This design was run with modified .lib files in place of the original ASAP7 PDK's. Gate delays, capacitances and power were changed (see the excerpt below), so these are not the results of the original ASAP7. The PDK's .lef, .gds and wire RC files are unchanged.

File: src/rtl/instr_sequencer.sv
// ============================================================================
// Module   : instr_sequencer
// Brief    : Program-buffer sequencer issuing one instruction per cycle to the
//            RV32I core, honouring stall; optional watchdog under the macro
//            INSTR_SEQ_WATCHDOG_EN.
// Revision : 1.0
// ============================================================================
`default_nettype none

module instr_sequencer #(
  parameter int             XLEN       = 32,
  parameter int             DEPTH      = 16,
  parameter int             CYC_W      = 16,
  parameter logic [XLEN-1:0] NOP       = 32'h0000_0013,
  parameter int             WDOG_LIMIT = 64,
  localparam int            AW         = $clog2(DEPTH)
) (
  input  logic             clk,
  input  logic             rst,
  input  logic             load_valid,
  input  logic [AW-1:0]    load_addr,
  input  logic [XLEN-1:0]  load_data,
  input  logic             start,
  input  logic [AW:0]      prog_len,
  input  logic             stall,
  output logic [XLEN-1:0]  instruction,
  output logic             en,
  output logic             busy,
  output logic             done,
  output logic [AW:0]      issue_count,
  output logic [CYC_W-1:0] cycle_count,
  output logic             timeout
);

  typedef enum logic [1:0] {
    S_IDLE = 2'd0,
    S_RUN  = 2'd1,
    S_DONE = 2'd2
  } state_t;

  state_t            state_q, state_d;
  logic [XLEN-1:0]   mem_q [DEPTH];
  logic [AW-1:0]     ptr_q;
  logic [AW:0]       len_q;
  logic [AW:0]       issue_q;
  logic [CYC_W-1:0]  cyc_q;

  logic              run_w;
  logic              start_acc_w;
  logic              accept_w;
  logic              last_w;
  logic              wdog_hit_w;

  if ((WDOG_LIMIT < 1) || (DEPTH < 2)) begin : g_bad_param
    $error("instr_sequencer: WDOG_LIMIT must be >= 1 and DEPTH >= 2");
  end

  assign run_w       = (state_q == S_RUN);
  assign start_acc_w = (state_q == S_IDLE) && start;
  assign accept_w    = run_w && !stall;
  assign last_w      = accept_w && ((issue_q + (AW+1)'(1)) == len_q);

  // Buffer is deliberately left unreset; writes only land while idle.
  always_ff @(posedge clk) begin
    if ((state_q == S_IDLE) && load_valid) begin
      mem_q[load_addr] <= load_data;
    end
  end

`ifdef INSTR_SEQ_WATCHDOG_EN
  localparam int WD_W = $clog2(WDOG_LIMIT + 1);

  logic [WD_W-1:0] stall_cnt_q;
  logic            timeout_q;

  assign wdog_hit_w = run_w && stall && (stall_cnt_q == WD_W'(WDOG_LIMIT - 1));

  always_ff @(posedge clk) begin
    if (rst) begin
      stall_cnt_q <= '0;
      timeout_q   <= 1'b0;
    end else if (start_acc_w) begin
      stall_cnt_q <= '0;
      timeout_q   <= 1'b0;
    end else if (run_w) begin
      if (!stall) begin
        stall_cnt_q <= '0;
      end else if (wdog_hit_w) begin
        stall_cnt_q <= '0;
        timeout_q   <= 1'b1;
      end else begin
        stall_cnt_q <= stall_cnt_q + WD_W'(1);
      end
    end
  end

  assign timeout = timeout_q;
`else
  assign wdog_hit_w = 1'b0;
  assign timeout    = 1'b0;
`endif

  always_comb begin
    state_d = state_q;
    case (state_q)
      S_IDLE: if (start) state_d = (prog_len != '0) ? S_RUN : S_DONE;
      S_RUN:  if (last_w || wdog_hit_w) state_d = S_DONE;
      S_DONE: state_d = S_IDLE;
      default: state_d = S_IDLE;
    endcase
  end

  always_ff @(posedge clk) begin
    if (rst) begin
      state_q <= S_IDLE;
      ptr_q   <= '0;
      len_q   <= '0;
      issue_q <= '0;
      cyc_q   <= '0;
    end else begin
      state_q <= state_d;
      case (state_q)
        S_IDLE: begin
          if (start) begin
            len_q   <= prog_len;
            ptr_q   <= '0;
            issue_q <= '0;
            cyc_q   <= '0;
          end
        end
        S_RUN: begin
          if (cyc_q != '1) cyc_q <= cyc_q + CYC_W'(1);
          // ptr may wrap after the final entry of a full buffer; it is unused then.
          if (accept_w) begin
            ptr_q   <= ptr_q + AW'(1);
            issue_q <= issue_q + (AW+1)'(1);
          end
        end
        default: ;
      endcase
    end
  end

  assign en          = run_w;
  assign busy        = run_w;
  assign done        = (state_q == S_DONE);
  assign instruction = run_w ? mem_q[ptr_q] : NOP;
  assign issue_count = issue_q;
  assign cycle_count = cyc_q;

endmodule

`default_nettype wire
File: config.mk
export PLATFORM = asap7
export DESIGN_NAME = instr_sequencer
export DESIGN_NICKNAME = d
export VERILOG_FILES = /design/src/rtl/instr_sequencer.sv
export SDC_FILE = /design/constraint.sdc
export NUM_CORES = 1
export LEC_CHECK = 0
export BUFFER_PORTS_ARGS = -buffer_cell BUFx4_ASAP7_75t_R
export CORE_MARGIN = 1.2
export CORE_UTILIZATION = 30
export CORNER = WC
export CTS_CLUSTER_SIZE = 10
export DETAILED_ROUTE_END_ITERATION = 16
export GPL_ROUTABILITY_DRIVEN = 1
export REMOVE_ABC_BUFFERS = 1
export SETUP_SLACK_MARGIN = 15.0
export SYNTH_ARGS = -nofsm -noshare
export SYNTH_HDL_FRONTEND = slang
export SYNTH_SLANG_ARGS = --single-unit
export WC_NLDM_LIB_FILES = /design/modified/asap7sc7p5t_AO_RVT_SS_nldm_211120.lib /design/modified/asap7sc7p5t_INVBUF_RVT_SS_nldm_220122.lib /design/modified/asap7sc7p5t_OA_RVT_SS_nldm_211120.lib /design/modified/asap7sc7p5t_SIMPLE_RVT_SS_nldm_211120.lib /design/modified/asap7sc7p5t_SEQ_RVT_SS_nldm_220123.lib
File: constraint.sdc
# times in ps, capacitances in fF
create_clock -name clk -period 2120 [get_ports clk]
set_input_delay 424 -clock clk [delete_from_list [all_inputs] [get_ports clk]]
set_output_delay 424 -clock clk [all_outputs]
set_load 3 [all_outputs]
File: asap7_excerpts/config.mk
# Some lines of asap7/config.mk
# The design's config.mk overrides what is set with ?=.
export DONT_USE_CELLS          = *x1p*_ASAP7* *xp*_ASAP7*
export DONT_USE_CELLS          += SDF* ICG*
export IO_PLACER_H             ?= M4
export IO_PLACER_V             ?= M5
export MIN_ROUTING_LAYER       ?= M2
export MIN_CLK_ROUTING_LAYER   ?= M4
export MAX_ROUTING_LAYER       ?= M7
File: asap7_excerpts/tech.lef
# Some lines of asap7/lef/asap7_tech_1x_201209.lef
LAYER M1
  TYPE ROUTING ;
  DIRECTION VERTICAL ;
  PITCH 0.036 ;
  WIDTH 0.018 ;
END M1
LAYER M2
  TYPE ROUTING ;
  DIRECTION HORIZONTAL ;
  WIDTH 0.018 ;
  PITCH 0.045 0.036 ;
END M2
LAYER M3
  TYPE ROUTING ;
  DIRECTION VERTICAL ;
  PITCH 0.036 ;
  WIDTH 0.018 ;
END M3
LAYER M4
  TYPE ROUTING ;
  DIRECTION HORIZONTAL ;
  PITCH 0.048 ;
  WIDTH 0.024 ;
END M4
LAYER M5
  TYPE ROUTING ;
  DIRECTION VERTICAL ;
  PITCH 0.048 ;
  WIDTH 0.024 ;
END M5
LAYER M6
  TYPE ROUTING ;
  DIRECTION HORIZONTAL ;
  PITCH 0.064 ;
  WIDTH 0.032 ;
END M6
LAYER M7
  TYPE ROUTING ;
  DIRECTION VERTICAL ;
  PITCH 0.064 ;
  WIDTH 0.032 ;
  TYPE ROUTING ;
  DIRECTION VERTICAL ;
END M7
# Some lines of asap7/lef/asap7sc7p5t_28_R_1x_220121a.lef
SITE asap7sc7p5t
  CLASS CORE ;
  SIZE 0.054 BY 0.270 ;
END asap7sc7p5t
File: asap7_excerpts/setRC.tcl
# Some lines of asap7/setRC.tcl
# kohm/um and fF/um, for estimates until the routed wires are extracted.
set_layer_rc -layer M2 -resistance 4.62311E-02 -capacitance 1.84542E-01
set_layer_rc -layer M3 -resistance 3.63251E-02 -capacitance 1.53955E-01
set_layer_rc -layer M4 -resistance 2.03083E-02 -capacitance 1.89434E-01
set_layer_rc -layer M5 -resistance 1.93005E-02 -capacitance 1.71593E-01
set_layer_rc -layer M6 -resistance 1.18619E-02 -capacitance 1.76146E-01
set_layer_rc -layer M7 -resistance 1.25311E-02 -capacitance 1.47030E-01
set_wire_rc -signal -resistance 3.23151E-02 -capacitance 1.73323E-01
set_wire_rc -clock -resistance 5.13971E-02 -capacitance 1.44549E-01
File: asap7_excerpts/modified/cells.lib
/* modified .lib (not the original values) */
/* Excerpt of the modified library that the flow read. Cells: for some kinds of gate, the type with
   the most instances after synthesis of run 1. It also covers part of the worst setup path after
   layout of run 1. Delay tables are given for some arcs of that path, cut to the rows and columns
   near its slews and loads. Where several tables fit an arc's edges, the slowest sets its delay;
   tables that set no delay on this path are left out. Further tables are examples, with their first
   few index points only. Units and nominal conditions, the same in each file, are given once. Other
   cells, attributes and tables are omitted. */
/* /design/modified/asap7sc7p5t_AO_RVT_SS_nldm_211120.lib (modified) */
library (asap7sc7p5t_AO_RVT_SS_nldm_211120) {
  delay_model : table_lookup;
  capacitive_load_unit (1,ff);
  leakage_power_unit : "1pW";
  time_unit : "1ps";
  voltage_unit : "1V";
  nom_voltage : 0.63;
  lu_table_template (delay_template_7x7_x1) {
    variable_1 : input_net_transition;
    variable_2 : total_output_net_capacitance;
  }
  power_lut_template (power_template_7x7_x1) {
    variable_1 : input_transition_time;
    variable_2 : total_output_net_capacitance;
  }
  cell (AO21x1_ASAP7_75t_R) {
    area : 0.08748;
    leakage_power () {
      value : 845.652;
    }
    pin (Y) {
      direction : output;
      function : "(A1 * A2) + (B)";
      max_capacitance : 46.08;
      timing () {
        related_pin : "B";
        timing_sense : positive_unate;
        timing_type : combinational;
        when : "(!A1 * A2)";
        cell_fall (delay_template_7x7_x1) {
          index_1 ("20, 40, 80");
          index_2 ("0.72, 1.44, 2.88");
          values ( \
            "65.6133, 74.3235, 89.2391", \
            "74.4619, 83.1767, 98.1398", \
            "87.2324, 96.5788, 112.179" \
          );
        }
      }
      internal_power () {
        related_pin : "B";
        when : "(!A1 * !A2)";
        rise_power (power_template_7x7_x1) {
          index_1 ("5, 10");
          index_2 ("0.72, 1.44");
          values ( \
            "0.0454121, 0.0469018", \
            "0.0440966, 0.045644" \
          );
        }
      }
    }
    pin (A1) {
      direction : input;
      capacitance : 0.653423;
    }
    pin (A2) {
      direction : input;
      capacitance : 0.67088;
    }
    pin (B) {
      direction : input;
      capacitance : 0.672009;
    }
  }
}
/* /design/modified/asap7sc7p5t_INVBUF_RVT_SS_nldm_220122.lib (modified) */
library (asap7sc7p5t_INVBUF_RVT_SS_nldm_211120) {
  lu_table_template (delay_template_7x7_x1) {
    variable_1 : input_net_transition;
    variable_2 : total_output_net_capacitance;
  }
  cell (BUFx2_ASAP7_75t_R) {
    area : 0.0729;
    leakage_power () {
      value : 1074.96;
    }
    pin (Y) {
      direction : output;
      function : "A";
      max_capacitance : 92.16;
    }
    pin (A) {
      direction : input;
      capacitance : 0.52676;
    }
  }
  cell (BUFx5_ASAP7_75t_R) {
    area : 0.11664;
    pin (Y) {
      direction : output;
      function : "A";
      max_capacitance : 184.32;
      timing () {
        related_pin : "A";
        timing_sense : positive_unate;
        timing_type : combinational;
        cell_fall (delay_template_7x7_x1) {
          index_1 ("160, 320");
          index_2 ("11.52, 23.04, 46.08");
          values ( \
            "149.41, 170.87, 209.46", \
            "190.966, 213.934, 253.447" \
          );
        }
      }
    }
    pin (A) {
      direction : input;
      capacitance : 0.611015;
    }
  }
  cell (INVx1_ASAP7_75t_R) {
    area : 0.04374;
    leakage_power () {
      value : 424.295;
    }
    pin (Y) {
      direction : output;
      function : "!A";
      max_capacitance : 46.08;
      timing () {
        related_pin : "A";
        timing_sense : negative_unate;
        timing_type : combinational;
        cell_rise (delay_template_7x7_x1) {
          index_1 ("5, 10, 20");
          index_2 ("0.72, 1.44");
          values ( \
            "18.1829, 26.7606", \
            "21.4211, 30.0579", \
            "27.8343, 36.6527" \
          );
        }
      }
    }
    pin (A) {
      direction : input;
      capacitance : 0.596129;
    }
  }
}
/* /design/modified/asap7sc7p5t_OA_RVT_SS_nldm_211120.lib (modified) */
library (asap7sc7p5t_OA_RVT_SS_nldm_211120) {
  lu_table_template (delay_template_7x7_x1) {
    variable_1 : input_net_transition;
    variable_2 : total_output_net_capacitance;
  }
  cell (OA211x2_ASAP7_75t_R) {
    area : 0.11664;
    leakage_power () {
      value : 2312.06;
    }
    pin (Y) {
      direction : output;
      function : "(A1 * B * C) + (A2 * B * C)";
      max_capacitance : 92.16;
    }
    pin (A1) {
      direction : input;
      capacitance : 0.502295;
    }
    pin (A2) {
      direction : input;
      capacitance : 0.534357;
    }
    pin (B) {
      direction : input;
      capacitance : 0.405086;
    }
    pin (C) {
      direction : input;
      capacitance : 0.416423;
    }
  }
  cell (OAI21x1_ASAP7_75t_R) {
    area : 0.11664;
    pin (Y) {
      direction : output;
      function : "(!A1 * !A2) + (!B)";
      max_capacitance : 46.08;
      timing () {
        related_pin : "A2";
        timing_sense : negative_unate;
        timing_type : combinational;
        cell_rise (delay_template_7x7_x1) {
          index_1 ("20, 40, 80, 160");
          index_2 ("0.72, 1.44");
          values ( \
            "23.6412, 29.4476", \
            "28.77, 35.3364", \
            "35.6547, 43.9368", \
            "44.9956, 55.3056" \
          );
        }
      }
    }
    pin (A1) {
      direction : input;
      capacitance : 1.14135;
    }
    pin (A2) {
      direction : input;
      capacitance : 0.970547;
    }
    pin (B) {
      direction : input;
      capacitance : 1.29599;
    }
  }
}
/* /design/modified/asap7sc7p5t_SIMPLE_RVT_SS_nldm_211120.lib (modified) */
library (asap7sc7p5t_SIMPLE_RVT_SS_nldm_211120) {
  lu_table_template (delay_template_7x7_x1) {
    variable_1 : input_net_transition;
    variable_2 : total_output_net_capacitance;
  }
  power_lut_template (power_template_7x7_x1) {
    variable_1 : input_transition_time;
    variable_2 : total_output_net_capacitance;
  }
  cell (AND2x2_ASAP7_75t_R) {
    area : 0.08748;
    pin (Y) {
      direction : output;
      function : "(A * B)";
      max_capacitance : 92.16;
      timing () {
        related_pin : "B";
        timing_sense : positive_unate;
        timing_type : combinational;
        cell_fall (delay_template_7x7_x1) {
          index_1 ("160, 320");
          index_2 ("1.44, 2.88");
          values ( \
            "116.482, 125.862", \
            "151.429, 162.095" \
          );
        }
      }
    }
    pin (A) {
      direction : input;
      capacitance : 0.487771;
    }
    pin (B) {
      direction : input;
      capacitance : 0.534523;
    }
  }
  cell (AND3x1_ASAP7_75t_R) {
    area : 0.08748;
    leakage_power () {
      value : 723.744;
    }
    pin (Y) {
      direction : output;
      function : "(A * B * C)";
      max_capacitance : 46.08;
    }
    pin (A) {
      direction : input;
      capacitance : 0.598048;
    }
    pin (B) {
      direction : input;
      capacitance : 0.557135;
    }
    pin (C) {
      direction : input;
      capacitance : 0.556274;
    }
  }
  cell (NAND2x1_ASAP7_75t_R) {
    area : 0.08748;
    leakage_power () {
      value : 611.94;
    }
    pin (Y) {
      direction : output;
      function : "(!A) + (!B)";
      max_capacitance : 46.08;
      timing () {
        related_pin : "A";
        timing_sense : negative_unate;
        timing_type : combinational;
        cell_rise (delay_template_7x7_x1) {
          index_1 ("5, 10");
          index_2 ("0.72, 1.44, 2.88");
          values ( \
            "24.9087, 32.8069, 48.2706", \
            "27.6448, 35.6108, 51.1386" \
          );
        }
      }
    }
    pin (A) {
      direction : input;
      capacitance : 0.786164;
    }
    pin (B) {
      direction : input;
      capacitance : 0.785777;
    }
  }
  cell (NOR2x1_ASAP7_75t_R) {
    area : 0.08748;
    leakage_power () {
      value : 1041.45;
    }
    pin (Y) {
      direction : output;
      function : "(!A * !B)";
      max_capacitance : 46.08;
      timing () {
        related_pin : "A";
        timing_sense : negative_unate;
        timing_type : combinational;
        cell_rise (delay_template_7x7_x1) {
          index_1 ("5, 10");
          index_2 ("0.72, 1.44");
          values ( \
            "18.407, 24.5451", \
            "20.5614, 26.745" \
          );
        }
      }
      internal_power () {
        related_pin : "B";
        rise_power (power_template_7x7_x1) {
          index_1 ("5, 10, 20");
          index_2 ("0.72, 1.44, 2.88");
          values ( \
            "0.102066, 0.103551, 0.104367", \
            "0.0993293, 0.101111, 0.102602", \
            "0.0971217, 0.0985712, 0.100797" \
          );
        }
      }
    }
    pin (A) {
      direction : input;
      capacitance : 1.17526;
    }
    pin (B) {
      direction : input;
      capacitance : 1.19457;
    }
  }
  cell (OR3x1_ASAP7_75t_R) {
    area : 0.08748;
    leakage_power () {
      value : 588.853;
    }
    pin (Y) {
      direction : output;
      function : "(A) + (B) + (C)";
      max_capacitance : 46.08;
      timing () {
        related_pin : "A";
        timing_sense : positive_unate;
        timing_type : combinational;
        cell_rise (delay_template_7x7_x1) {
          index_1 ("5, 10, 20");
          index_2 ("0.72, 1.44, 2.88");
          values ( \
            "26.1811, 32.8137, 45.5231", \
            "28.5546, 35.2198, 47.9891", \
            "33.2879, 39.9178, 52.542" \
          );
        }
      }
    }
    pin (A) {
      direction : input;
      capacitance : 0.609589;
    }
    pin (B) {
      direction : input;
      capacitance : 0.567102;
    }
    pin (C) {
      direction : input;
      capacitance : 0.567681;
    }
  }
  cell (TIELOx1_ASAP7_75t_R) {
    area : 0.04374;
    leakage_power () {
      value : 0.947412;
    }
    pin (L) {
      direction : output;
      function : "0";
    }
  }
  cell (XOR2x2_ASAP7_75t_R) {
    area : 0.16038;
    leakage_power () {
      value : 2501.56;
    }
    pin (Y) {
      direction : output;
      function : "(A * !B) + (!A * B)";
      max_capacitance : 92.16;
      timing () {
        related_pin : "A";
        timing_sense : positive_unate;
        timing_type : combinational;
        when : "!B";
        cell_rise (delay_template_7x7_x1) {
          index_1 ("5, 10, 20");
          index_2 ("1.44, 2.88, 5.76");
          values ( \
            "51.1866, 60.6477, 76.949", \
            "53.4437, 62.8845, 79.1743", \
            "57.3317, 66.7722, 83.0358" \
          );
        }
      }
    }
    pin (A) {
      direction : input;
      capacitance : 0.804892;
    }
    pin (B) {
      direction : input;
      capacitance : 0.856098;
    }
  }
}
/* /design/modified/asap7sc7p5t_SEQ_RVT_SS_nldm_220123.lib (modified) */
library (asap7sc7p5t_SEQ_RVT_SS_nldm_220123) {
  lu_table_template (delay_template_7x7) {
    variable_1 : input_net_transition;
    variable_2 : total_output_net_capacitance;
  }
  power_lut_template (passive_power_template_7x1) {
    variable_1 : input_transition_time;
  }
  cell (DFFHQNx1_ASAP7_75t_R) {
    area : 0.2916;
    leakage_power () {
      value : 2203.77;
    }
    pin (QN) {
      direction : output;
      function : "IQN";
      max_capacitance : 46.08;
    }
    pin (CLK) {
      direction : input;
      capacitance : 0.473436;
      internal_power () {
        when : "(!D * !QN)";
        fall_power (passive_power_template_7x1) {
          index_1 ("5, 10");
          values ( \
            "0.437763, 0.435723" \
          );
        }
      }
    }
    pin (D) {
      direction : input;
      capacitance : 0.55621;
    }
    ff (IQN,IQNN) {
      clocked_on : "CLK";
      next_state : "!D";
    }
  }
  cell (DFFHQNx3_ASAP7_75t_R) {
    area : 0.32076;
    pin (QN) {
      direction : output;
      function : "IQN";
      max_capacitance : 92.16;
      timing () {
        related_pin : "CLK";
        timing_sense : non_unate;
        timing_type : rising_edge;
        cell_fall (delay_template_7x7) {
          index_1 ("20, 40, 80");
          index_2 ("11.52, 23.04");
          values ( \
            "240.341, 285", \
            "251.782, 296.454", \
            "269.417, 314.036" \
          );
        }
      }
    }
    pin (CLK) {
      direction : input;
      capacitance : 0.474322;
    }
    pin (D) {
      direction : input;
      capacitance : 0.556542;
    }
    ff (IQN,IQNN) {
      clocked_on : "CLK";
      next_state : "!D";
    }
  }
}
Results with the modified .lib:
## The excerpt's cells in the synthesized netlist of run 1

Cells by type:

| cell | count | area of all instances (um^2) |
|---|---|---|
| AO21x1 | 550 | 48.114 |
| DFFHQNx1 | 548 | 159.797 |
| NOR2x1 | 524 | 45.840 |
| INVx1 | 267 | 11.679 |
| OA211x2 | 262 | 30.560 |
| NAND2x1 | 232 | 20.295 |
| BUFx2 | 157 | 11.445 |
| OR3x1 | 117 | 10.235 |
| AND3x1 | 50 | 4.374 |
| AND2x2 | 43 | 3.762 |
| OAI21x1 | 31 | 3.616 |
| BUFx5 | 9 | 1.050 |
| XOR2x2 | 4 | 0.642 |
| TIELOx1 | 1 | 0.044 |
| other types (30) | 213 | 24.728 |
| all cells | 3,008 | 376.179 |

## Slew, load and delay along the final worst setup path of run 1

With extracted wires. A load is pins plus wire; the timer also models wire resistance, so a delay can differ from the table's value at that load.

- Path kind: register -> output
- Launch clock arrival: 280.6 ps

Arc by arc:

| cell | timing arc | edge in and out | wire delay to the input (ps) | input slew (ps) | output load (fF) | cell delay (ps) | arrival at the output (ps) |
|---|---|---|---|---|---|---|---|
| DFFHQNx3 | CLK -> QN | rise -> fall | 0.0 | 34.0 | 18.03 | 272.2 | 552.7 |
| BUFx5 | A -> Y | fall -> fall | 3.9 | 182.4 | 42.54 | 201.1 | 757.8 |
| BUFx10 | A -> Y | fall -> fall | 13.0 | 185.9 | 76.69 | 164.2 | 934.9 |
| AND2x2 | B -> Y | fall -> fall | 75.2 | 288.9 | 0.77 | 139.8 | 1,149.9 |
| AO21x1 | B -> Y | fall -> fall | 0.1 | 40.2 | 1.03 | 78.2 | 1,228.2 |
| OAI21x1 | A2 -> Y | fall -> rise | 0.1 | 44.1 | 0.56 | 28.0 | 1,256.2 |
| OA211x2 | A2 -> Y | rise -> rise | 0.0 | 62.5 | 0.62 | 62.5 | 1,318.8 |
| OA21x2 | A1 -> Y | rise -> rise | 0.0 | 25.9 | 1.00 | 44.1 | 1,362.9 |
| BUFx4 | A -> Y | rise -> rise | 0.2 | 26.4 | 3.20 | 69.7 | 1,432.8 |

- Data arrival time: 1,433.1 ps
- Data required time: 1,696.0 ps
- Path slack: 262.9 ps

Results with the modified .lib:
==> flow_summary.toml, run 1 <==
[global_routing]
grt.overflow.total = 0
grt_pass1_vias = 21582
grt_pass1_wl_microns = 12300
grtUsageTotal_pct = 6.67
grt_max_degree = 99

[drt]
routedWlPerCell_microns = 2.48
wl_m3_microns = 3610
dr.pass1.iters = 4
dr_wl_m4_microns = 568
num_vias = 24610
totalWireLength_microns = 8210
dr.first_iter.drc_count = 516
wl_m2_microns = 3830
drc = 0
routed_via_density = 7.45
ant_nets = 0

[setup_path]
critPathArrivalTime_ps = 1433
crit_path_max_fanout = 98
cp.required_ps = 1696
reg2reg_depth = 7
critPathCaptureType = "output pin"
critPathKind = "flip-flop to output pin"
critPathLaunchType = "flip-flop"

[cts]
tritoncts = "built"
cts_hold_buf = 0
htree_levels = 2
cts_root_buf = "BUFx8"
postCtsSetupRepairBufs = 0
cts_buffer_depth = 3
clock_sinks = 548
clock_latency_ps = 287
cts_buffers = 60
ctsResizeCount = 0
path_clk_slew_ps = 34

[die]
coreArea_sq_um = 1240
num_rows = 130
die_w_microns = 37.8
die_y_microns = 37.8
ios = 103
dieArea_sq_um = 1430
initial_core_util_pct = 30.3

[sta]
fin_tns_setup_ps = 0
timing.hold.ws_ps = 187
setup_viol = 0
grt_setup_unrepaired = "no"
finalCritPeriodShare_pct = 87.6
fmax_ghz = 0.538
tightest_slew_ps = 325
final_hold_viol_count = 0
clock_skew_ps = 37.1
slew_violations = 12
layout_min_cycle_time_ps = 1857
slew-limit-headroom_pct = -1.52

[cells_and_area]
fillers = 5616
area_growth_pct = 6.26
nets = 3001
drive_gt1_share_pct = 21.1
multi_input_area_sq_um = 180
ff_latch_area_sq_um = 160
diodes = 0

[synth]
ys_seq_elements = 548
synth_async_sr_flop_share_pct = 0
syn-cell-area_sq_um = 376
yosys_warnings = 1
seq_area_frac_synth_pct = 42.5
synth_cell_types = 44
synth_fa_ha_area_share_pct = 0
syn_inst = 3008
ys.flop_type = "DFFHQNx1"
synth_comb_area_leader = "compound AO/OA/AOI/OAI gates"
synth.avg_cell_area_sq_um = 0.125
synth_compound_area_share_pct = 24.0
synth_xor_area_share_pct = 0.256
synth-simple-area-share_pct = 23.6

[run_status]
outcome = "finished, violations left"
violations = "max-slew violations"

[power]
p_per_area_nw_per_um2 = 1890
switching_power_uw = 238
p_comb_share_pct = 21.0
internal-power_uw = 512
sw_frac_of_total_pct = 31.6
p_seq_share_pct = 53.0
p_clk_share_pct = 26.0
power.leakage_uw = 3.19
ir_drop_v = 0.000752

[place]
port_buffers = 101
gp_congestion = 0.539
place.detailed.hpwl_microns = 4690

[min_path]
min_path_cells = 2
hp-class = "flip-flop to flip-flop"

[flow_run]
cap_violations = 0
power groups by stage:
stage	registers [uW]	logic (uW)	clock network, uW
2_1_floorplan	407	165	0
3_3_place_gp	409	157	0
3_5_place_dp	408	158	0
4_1_cts	400	159	199
5_1_grt	404	171	208
6_report	399	159	196
path summary, 6_finish.rpt:
kind | startpoint | endpoint | slack (ps)
max | flip-flop | instruction[30] | 263
min | ptr_q[3] | flip-flop | 187
max reg2reg | state_q[1] | mem_q[13][9] | 914
min reg2reg | ptr_q[3] | flip-flop | 187
cells in the final DEF, fill, tap and decap left out, types with 5 or more instances in the layout:
master	Yosys	final
OR3x1	117	117
OR5x1	6	6
OAI21x1	31	31
AO32x1	14	14
BUFx5	9	17
INVx1	267	263
OA211x2	262	262
OA21x2	40	40
AND3x1	50	50
AND2x2	43	43
OR2x2	7	7
AO32x2	6	6
BUFx4	1	101
NAND2x1	232	232
NOR2x1	524	524
BUFx10	0	9
AO21x1	550	550
BUFx16f	0	55
DFFHQNx1	548	543
BUFx2	157	39
BUFx8	0	5
metal layers:
metal | vias to the layer above | share of wire, % | GRT usage [%]
M1 | 9844 | - | -
M6 | 0 | 0 | 0
M3 | 980 | 44 | 12.5
M7 | - | 0 | 0
M4 | 143 | 6.9 | 1.34
M5 | 0 | 2.4 | 1.25
M2 | 13643 | 47 | 17.5
per-stage QoR:
| stage | cells | area [sq um] | power, uW | setup slack, ps | util [%] |
|---|---|---|---|---|---|
| 2_1_floorplan | 2740 | 352 | 573 | -7552 | - |
| 3_3_place_gp | 3219 | 378 | 565 | 588 | 30.5 |
| 3_5_place_dp | 3219 | 378 | 566 | 586 | 30.5 |
| 4_1_cts | 3303 | 400 | 758 | 272 | 32.2 |
| 5_1_grt | 3303 | 400 | 783 | 221 | 32.2 |
| 6_report | 3303 | 400 | 754 | 263 | 32.2 |
synthesized netlist by cell type (3+ instances only):
master,number,area (sq um)
AO21x1,550,48.1
DFFHQNx1,548,160
NOR2x1,524,45.8
INVx1,267,11.7
OA211x2,262,30.6
NAND2x1,232,20.3
BUFx2,157,11.4
OR3x1,117,10.2
BUFx3,54,4.72
AND3x1,50,4.37
AND2x2,43,3.76
OA21x2,40,4.08
BUFx6f,32,4.67
OAI21x1,31,3.62
AO32x1,14,1.63
BUFx4f,12,1.40
BUFx5,9,1.05
OR2x2,7,0.612
AO32x2,6,0.787
OR5x1,6,0.700
AOI21x1,4,0.467
XOR2x2,4,0.642
AND5x2,3,0.875
BUFx12f,3,0.787
OAI22x1,3,0.437
OR4x1,3,0.306
cell families (layout without fill, tap and decap cells):
group	after synthesis	in the layout
DFF	548	548
xor gates and xnor gates	6	6
other	1	1
buffers and inverters	539	508
and+or+nand+nor	1000	1000
AOI/OAI and AO/OA	914	914
layout make-up:
cell class / count / share of cell area (%)
Clock buffer: 81 / 5.03
Clock inverter: 3 / 0.372
Inverter: 271 / 3.05
Multi-Input combinational cell: 1920 / 45.1
Sequential cell: 548 / 40.0
Tap cell: 326 / 2.38
Tie cell: 1 / 0.0109
Timing Repair Buffer: 153 / 4.08
sequential cells by signal, summed over array words and instances (netlist names), named ones only:
signal,flops
len_q,5
ptr_q,4
issue_count,5
cycle_count,16
state_q,2
mem_q,512
worst max-delay path, cell delays in order (launching register included):
cell      delay, ps
DFFHQNx3        272
BUFx5           201
BUFx10          164
AND2x2          140
AO21x1           78
OAI21x1          28
OA211x2          63
OA21x2           44
BUFx4            70
Power figures use the tool's default switching activity.
==> run 2, diff against run 1 <==
CORE_ASPECT_RATIO = 0.7   (was default)
Results with the modified .lib:
==> run 2 against run 1 <==
The run now ends clean. Highest routed layer unchanged. Wire length up 2.6%. Combinational power about the same. First-iteration DRC count up 5.6%. Largest power group unchanged. Core utilization down 0.39 points.
==> flow_summary.toml, run 2 (synthesized netlist as in run 1, its figures left out) <==
[cells_and_area]
drive_gt1_share_pct = 20.8
layout_common_cells = "AO21x1 (550), DFFHQNx1 (543), NOR2x1 (524), INVx1 (263), OA211x2 (262)"
diodes = 0
largest_reg_flops = 512
final_common_cell = "AO21x1"
design_area_sq_um = 396
multi_input_area_sq_um = 180
regMostFlops = "mem_q"
ff_latch_area_sq_um = 160
nets = 3001
fin_util_pct = 31.9
area_growth_pct = 5.38
fillers = 5633

[cts]
postCtsSetupRepairBufs = 0
tritoncts = "built"
ctsResizeCount = 0
clock_sinks = 548
cts_hold_buf = 0
clock_latency_ps = 276
cts_buffers = 60
path_clk_slew_ps = 35
cts_buffer_depth = 3
cts_root_buf = "BUFx8"
htree_levels = 2

[drt]
drc = 0
dr.max_layer_used = "M5"
dr_wl_m4_microns = 587
num_vias = 24900
routed_via_density = 7.69
wl_m2_microns = 3890
wl_m3_microns = 3670
dr.first_iter.drc_count = 545
routedWlPerCell_microns = 2.60
dr.pass1.iters = 4
ant_nets = 0
totalWireLength_microns = 8420

[sta]
fmax_ghz = 0.563
clock_skew_ps = 30.0
setup_viol = 0
fin_tns_setup_ps = 0
final_hold_viol_count = 0
tightest_slew_ps = 308
grt_setup_unrepaired = "no"
finalCritPeriodShare_pct = 83.7
setup_ws_ps = 345
slew-limit-headroom_pct = 3.89
slew_violations = 0
layout_min_cycle_time_ps = 1775

[power]
p_comb_share_pct = 21.4
p_per_area_nw_per_um2 = 1880
p_clk_share_pct = 25.0
sw_frac_of_total_pct = 31.3
internal-power_uw = 509
switching_power_uw = 234
p_seq_share_pct = 53.6
ir_drop_v = 0.000642
p_total_uw = 745
power.leakage_uw = 3.19

[setup_path]
reg2reg_depth = 6
rrSetupSlack_ps = 952
slowest_delay_ps = 223
critPathArrivalTime_ps = 1351
r2r_end = "mem_q[6][30]"
critPathKind = "flip-flop to output pin"
critPathLaunchType = "flip-flop"
crit_path_max_fanout = 58
crit_path_top_delay_cell = "BUFx5"
cp_cell_sequence = "BUFx5 -> BUFx5 -> AND2x2 -> AO21x1 -> OAI21x1 -> OA211x2 -> OA21x2 -> BUFx4"
endpoint = "instruction[3]"
crit_path_frequent_cell = "BUFx5"
critPathCaptureType = "output pin"
cp.required_ps = 1696
reg2reg_from = "state_q[1]"

[die]
num_rows = 109
initial_core_util_pct = 30.2
ios = 103
coreArea_sq_um = 1240
die_w_microns = 44.7
dieArea_sq_um = 1430
die_y_microns = 32.0

[place]
port_buffers = 101
gp_congestion = 0.531
placed_area_sq_um = 377
place.detailed.hpwl_microns = 4890
place_ws_ps = 643

[global_routing]
grt_pass1_wl_microns = 12400
grt_max_degree = 89
grt_pass1_vias = 21280
grt.overflow.total = 0
grtUsageTotal_pct = 6.83

[run_status]
outcome = "completed"

[flow_run]
cap_violations = 0

[min_path]
hp-class = "flip-flop to flip-flop"
-- run 2: cell types whose count changed in the layout (fill, tap and decap cells not counted), sizes merged --
| cell | previous run | this run |
|---|---|---|
| CKINVDC | 3 | 0 |
| BUF | 234 | 227 |
-- run 2: cell type report --
| class | instances | share of cell area [%] |
|---|---|---|
| multi-input combinational | 1920 | 45.5 |
| sequential | 548 | 40.3 |
| clock buffer | 74 | 5.00 |
| timing repair buffer | 153 | 4.11 |
| inverter | 271 | 3.07 |
| tap | 273 | 2.01 |
| tie | 1 | 0.0110 |
-- run 2: how the worst min path moves through the flow --
stage,depth (start not counted),start,to,slack (ps)
after floorplan,2,ptr_q[3],flip-flop,177
after global placement,2,ptr_q[3],ptr_q[3],186
after detailed placement,2,ptr_q[3],ptr_q[3],182
after CTS,2,ptr_q[3],flip-flop,186
after global routing,2,ptr_q[3],flip-flop,193
final,2,ptr_q[3],flip-flop,186
-- run 2: routing by layer --
metal,vias up,track usage [%]
M1,9834,-
M2,13856,18.1
M3,1033,12.5
M4,177,1.28
M5,0,1.56
M6,0,0
M7,-,0
-- run 2: stage by stage --
stage | std cells | hold WS (ps)
4_1_cts | 3240 | 186
2_1_floorplan | 2740 | 177
5_1_grt | 3240 | 193
3_3_place_gp | 3166 | 186
3_5_place_dp | 3166 | 182
6_report | 3240 | 186
-- run 2: worst max-delay path, delay by kind of cell, from the launching register on --
| family | cells | cell delay, ps |
|---|---|---|
| AO/OA/AOI/OAI | 4 | 224 |
| flip-flops | 1 | 213 |
| AND/OR/NAND/NOR | 1 | 117 |
| buffers and inverters | 3 | 484 |
-- run 2: power groups by stage --
stage                     logic, uW  registers (uW)  clock network [uW]
after CTS                       159             400                 189
after global placement          157             409                   0
final                           159             400                 187
after floorplan                 165             407                   0
after global routing            171             404                 198
after detailed placement        158             408                   0
==> run 3, diff against run 2 <==
clock period = 1810 ps   (was 2120 ps; I/O delays follow)
Results with the modified .lib:
==> run 3 against run 2 <==
Register-to-register slack worse by 270 ps. Worst setup slack worse by 230 ps. Clock power up 19%. Wire length down 0.90%. Die area unchanged. Largest power group unchanged. Global-route usage about the same. Highest routed layer unchanged. The flow now finishes with violations (max-slew violations). Core utilization up 0.074 points. Final area up 0.23%.
==> flow_summary.toml, run 3 (synthesized netlist as in run 1, its figures left out) <==
[run_status]
outcome = "finished, violations left"
violations = "max-slew violations"

[die]
coreArea_sq_um = 1240
dieArea_sq_um = 1430
initial_core_util_pct = 30.2
die_w_microns = 44.7
die_y_microns = 32.0
ios = 103
num_rows = 109

[drt]
dr.pass1.iters = 4
dr_wl_m4_microns = 573
wl_m2_microns = 3850
totalWireLength_microns = 8350
drc = 0
num_vias = 24757
dr.first_iter.drc_count = 613
ant_nets = 0
routedWlPerCell_microns = 2.57
wl_m3_microns = 3700
routed_via_density = 7.63

[cells_and_area]
diodes = 0
fillers = 5672
regMostFlops = "mem_q"
multi_input_area_sq_um = 180
fin_util_pct = 31.9
nets = 3006
fin_cells = 3246
drive_gt1_share_pct = 21.0
final_common_cell = "AO21x1"
area_growth_pct = 5.63
ff_latch_area_sq_um = 160
layout_common_cells = "AO21x1 (550), DFFHQNx1 (543), NOR2x1 (524), INVx1 (263), OA211x2 (262)"
largest_reg_flops = 512

[flow_run]
cap_violations = 0

[global_routing]
grt_pass1_wl_microns = 12500
grtUsageTotal_pct = 6.80
grt_max_degree = 96
grt.overflow.total = 0
grt_pass1_vias = 21617

[cts]
cts_root_buf = "BUFx8"
clock_latency_ps = 285
cts_hold_buf = 0
clock_sinks = 548
postCtsSetupRepairBufs = 0
path_clk_slew_ps = 36
htree_levels = 2
ctsResizeCount = 0
cts_buffers = 60
cts_buffer_depth = 3
tritoncts = "built"

[setup_path]
r2r_end = "mem_q[13][11]"
critPathKind = "flip-flop to output pin"
reg2reg_depth = 6
cp.required_ps = 1448
reg2reg_from = "state_q[1]"
critPathCaptureType = "output pin"
rrSetupSlack_ps = 687
critPathLaunchType = "flip-flop"
crit_path_max_fanout = 91
critPathArrivalTime_ps = 1329

[sta]
setup_viol = 0
clock_skew_ps = 32.3
tightest_slew_ps = 352
final_hold_viol_count = 0
slew-limit-headroom_pct = -9.90
fmax_ghz = 0.591
setup_ws_ps = 119
slew_violations = 42
fin_tns_setup_ps = 0
finalCritPeriodShare_pct = 93.4
timing.hold.ws_ps = 157
grt_setup_unrepaired = "no"
layout_min_cycle_time_ps = 1691

[place]
place_inst = 3171
gp_congestion = 0.527
place_ws_ps = 442
port_buffers = 101
place.detailed.hpwl_microns = 4880

[power]
power.leakage_uw = 3.19
ir_drop_v = 0.000746
p_per_area_nw_per_um2 = 2200

[min_path]
worstHoldStart = "prog_len[3]"
min_path_cells = 2
hp-class = "input pin to flip-flop"
holdPathEnd = "len_q[3]"
[run 3: changes by cell type in the layout (fill, tap and decap cells not counted), sizes merged]
cell,previous run,this run
CKINVDC,0,2
INV,271,272
BUF,227,230
[run 3: critical path: stages (launching register included)]
cell,delay [ps]
DFFHQNx3,206
BUFx5,157
BUFx10,148
AND2x2,146
AO21x1,79
OAI21x1,28
OA211x2,64
OA21x2,46
BUFx4,73
[run 3: layer usage]
layer	vias up	GRT usage, %	part of all wire (%)
M1	9845	-	-
M2	13726	17.6	46
M3	1027	12.8	44
M4	159	1.45	6.9
M5	0	1.35	2.7
M6	0	0	0
M7	-	0	0
[run 3: through the flow]
step           power (uW)  instance area [sq um]
3_5_place_dp          662                    377
5_1_grt               909                    397
2_1_floorplan         670                    352
3_3_place_gp          662                    377
6_report              876                    397
4_1_cts               880                    397
[run 3: cell type report]
class                           count  share of cell area, %
Timing Repair Buffer              158                   4.19
Sequential cell                   548                   40.2
Inverter                          271                   3.07
Tie cell                            1                 0.0110
Clock inverter                      3                  0.242
Multi-Input combinational cell   1920                   45.3
Clock buffer                       72                   4.89
Tap cell                          273                   2.00
[run 3: where the power goes]
part	internal (uW)	switching (uW)	total (uW)
Combinational	89.2	94.8	186
Sequential	402	63.6	467
Clock	105	118	223
Total	596	276	876
[run 3: worst max-delay path by stage]
| stage | depth (start not counted) | slack, ps | end | startpoint |
|---|---|---|---|---|
| floorplan | 5 | -7800 | instruction[11] | flip-flop |
| finish | 8 | 119 | instruction[5] | flip-flop |
| CTS | 6 | 120 | instruction[12] | state_q[0] |
| global placement | 6 | 457 | instruction[28] | state_q[0] |
| global route | 6 | 75 | instruction[15] | state_q[0] |
| detailed placement | 6 | 442 | instruction[12] | state_q[0] |
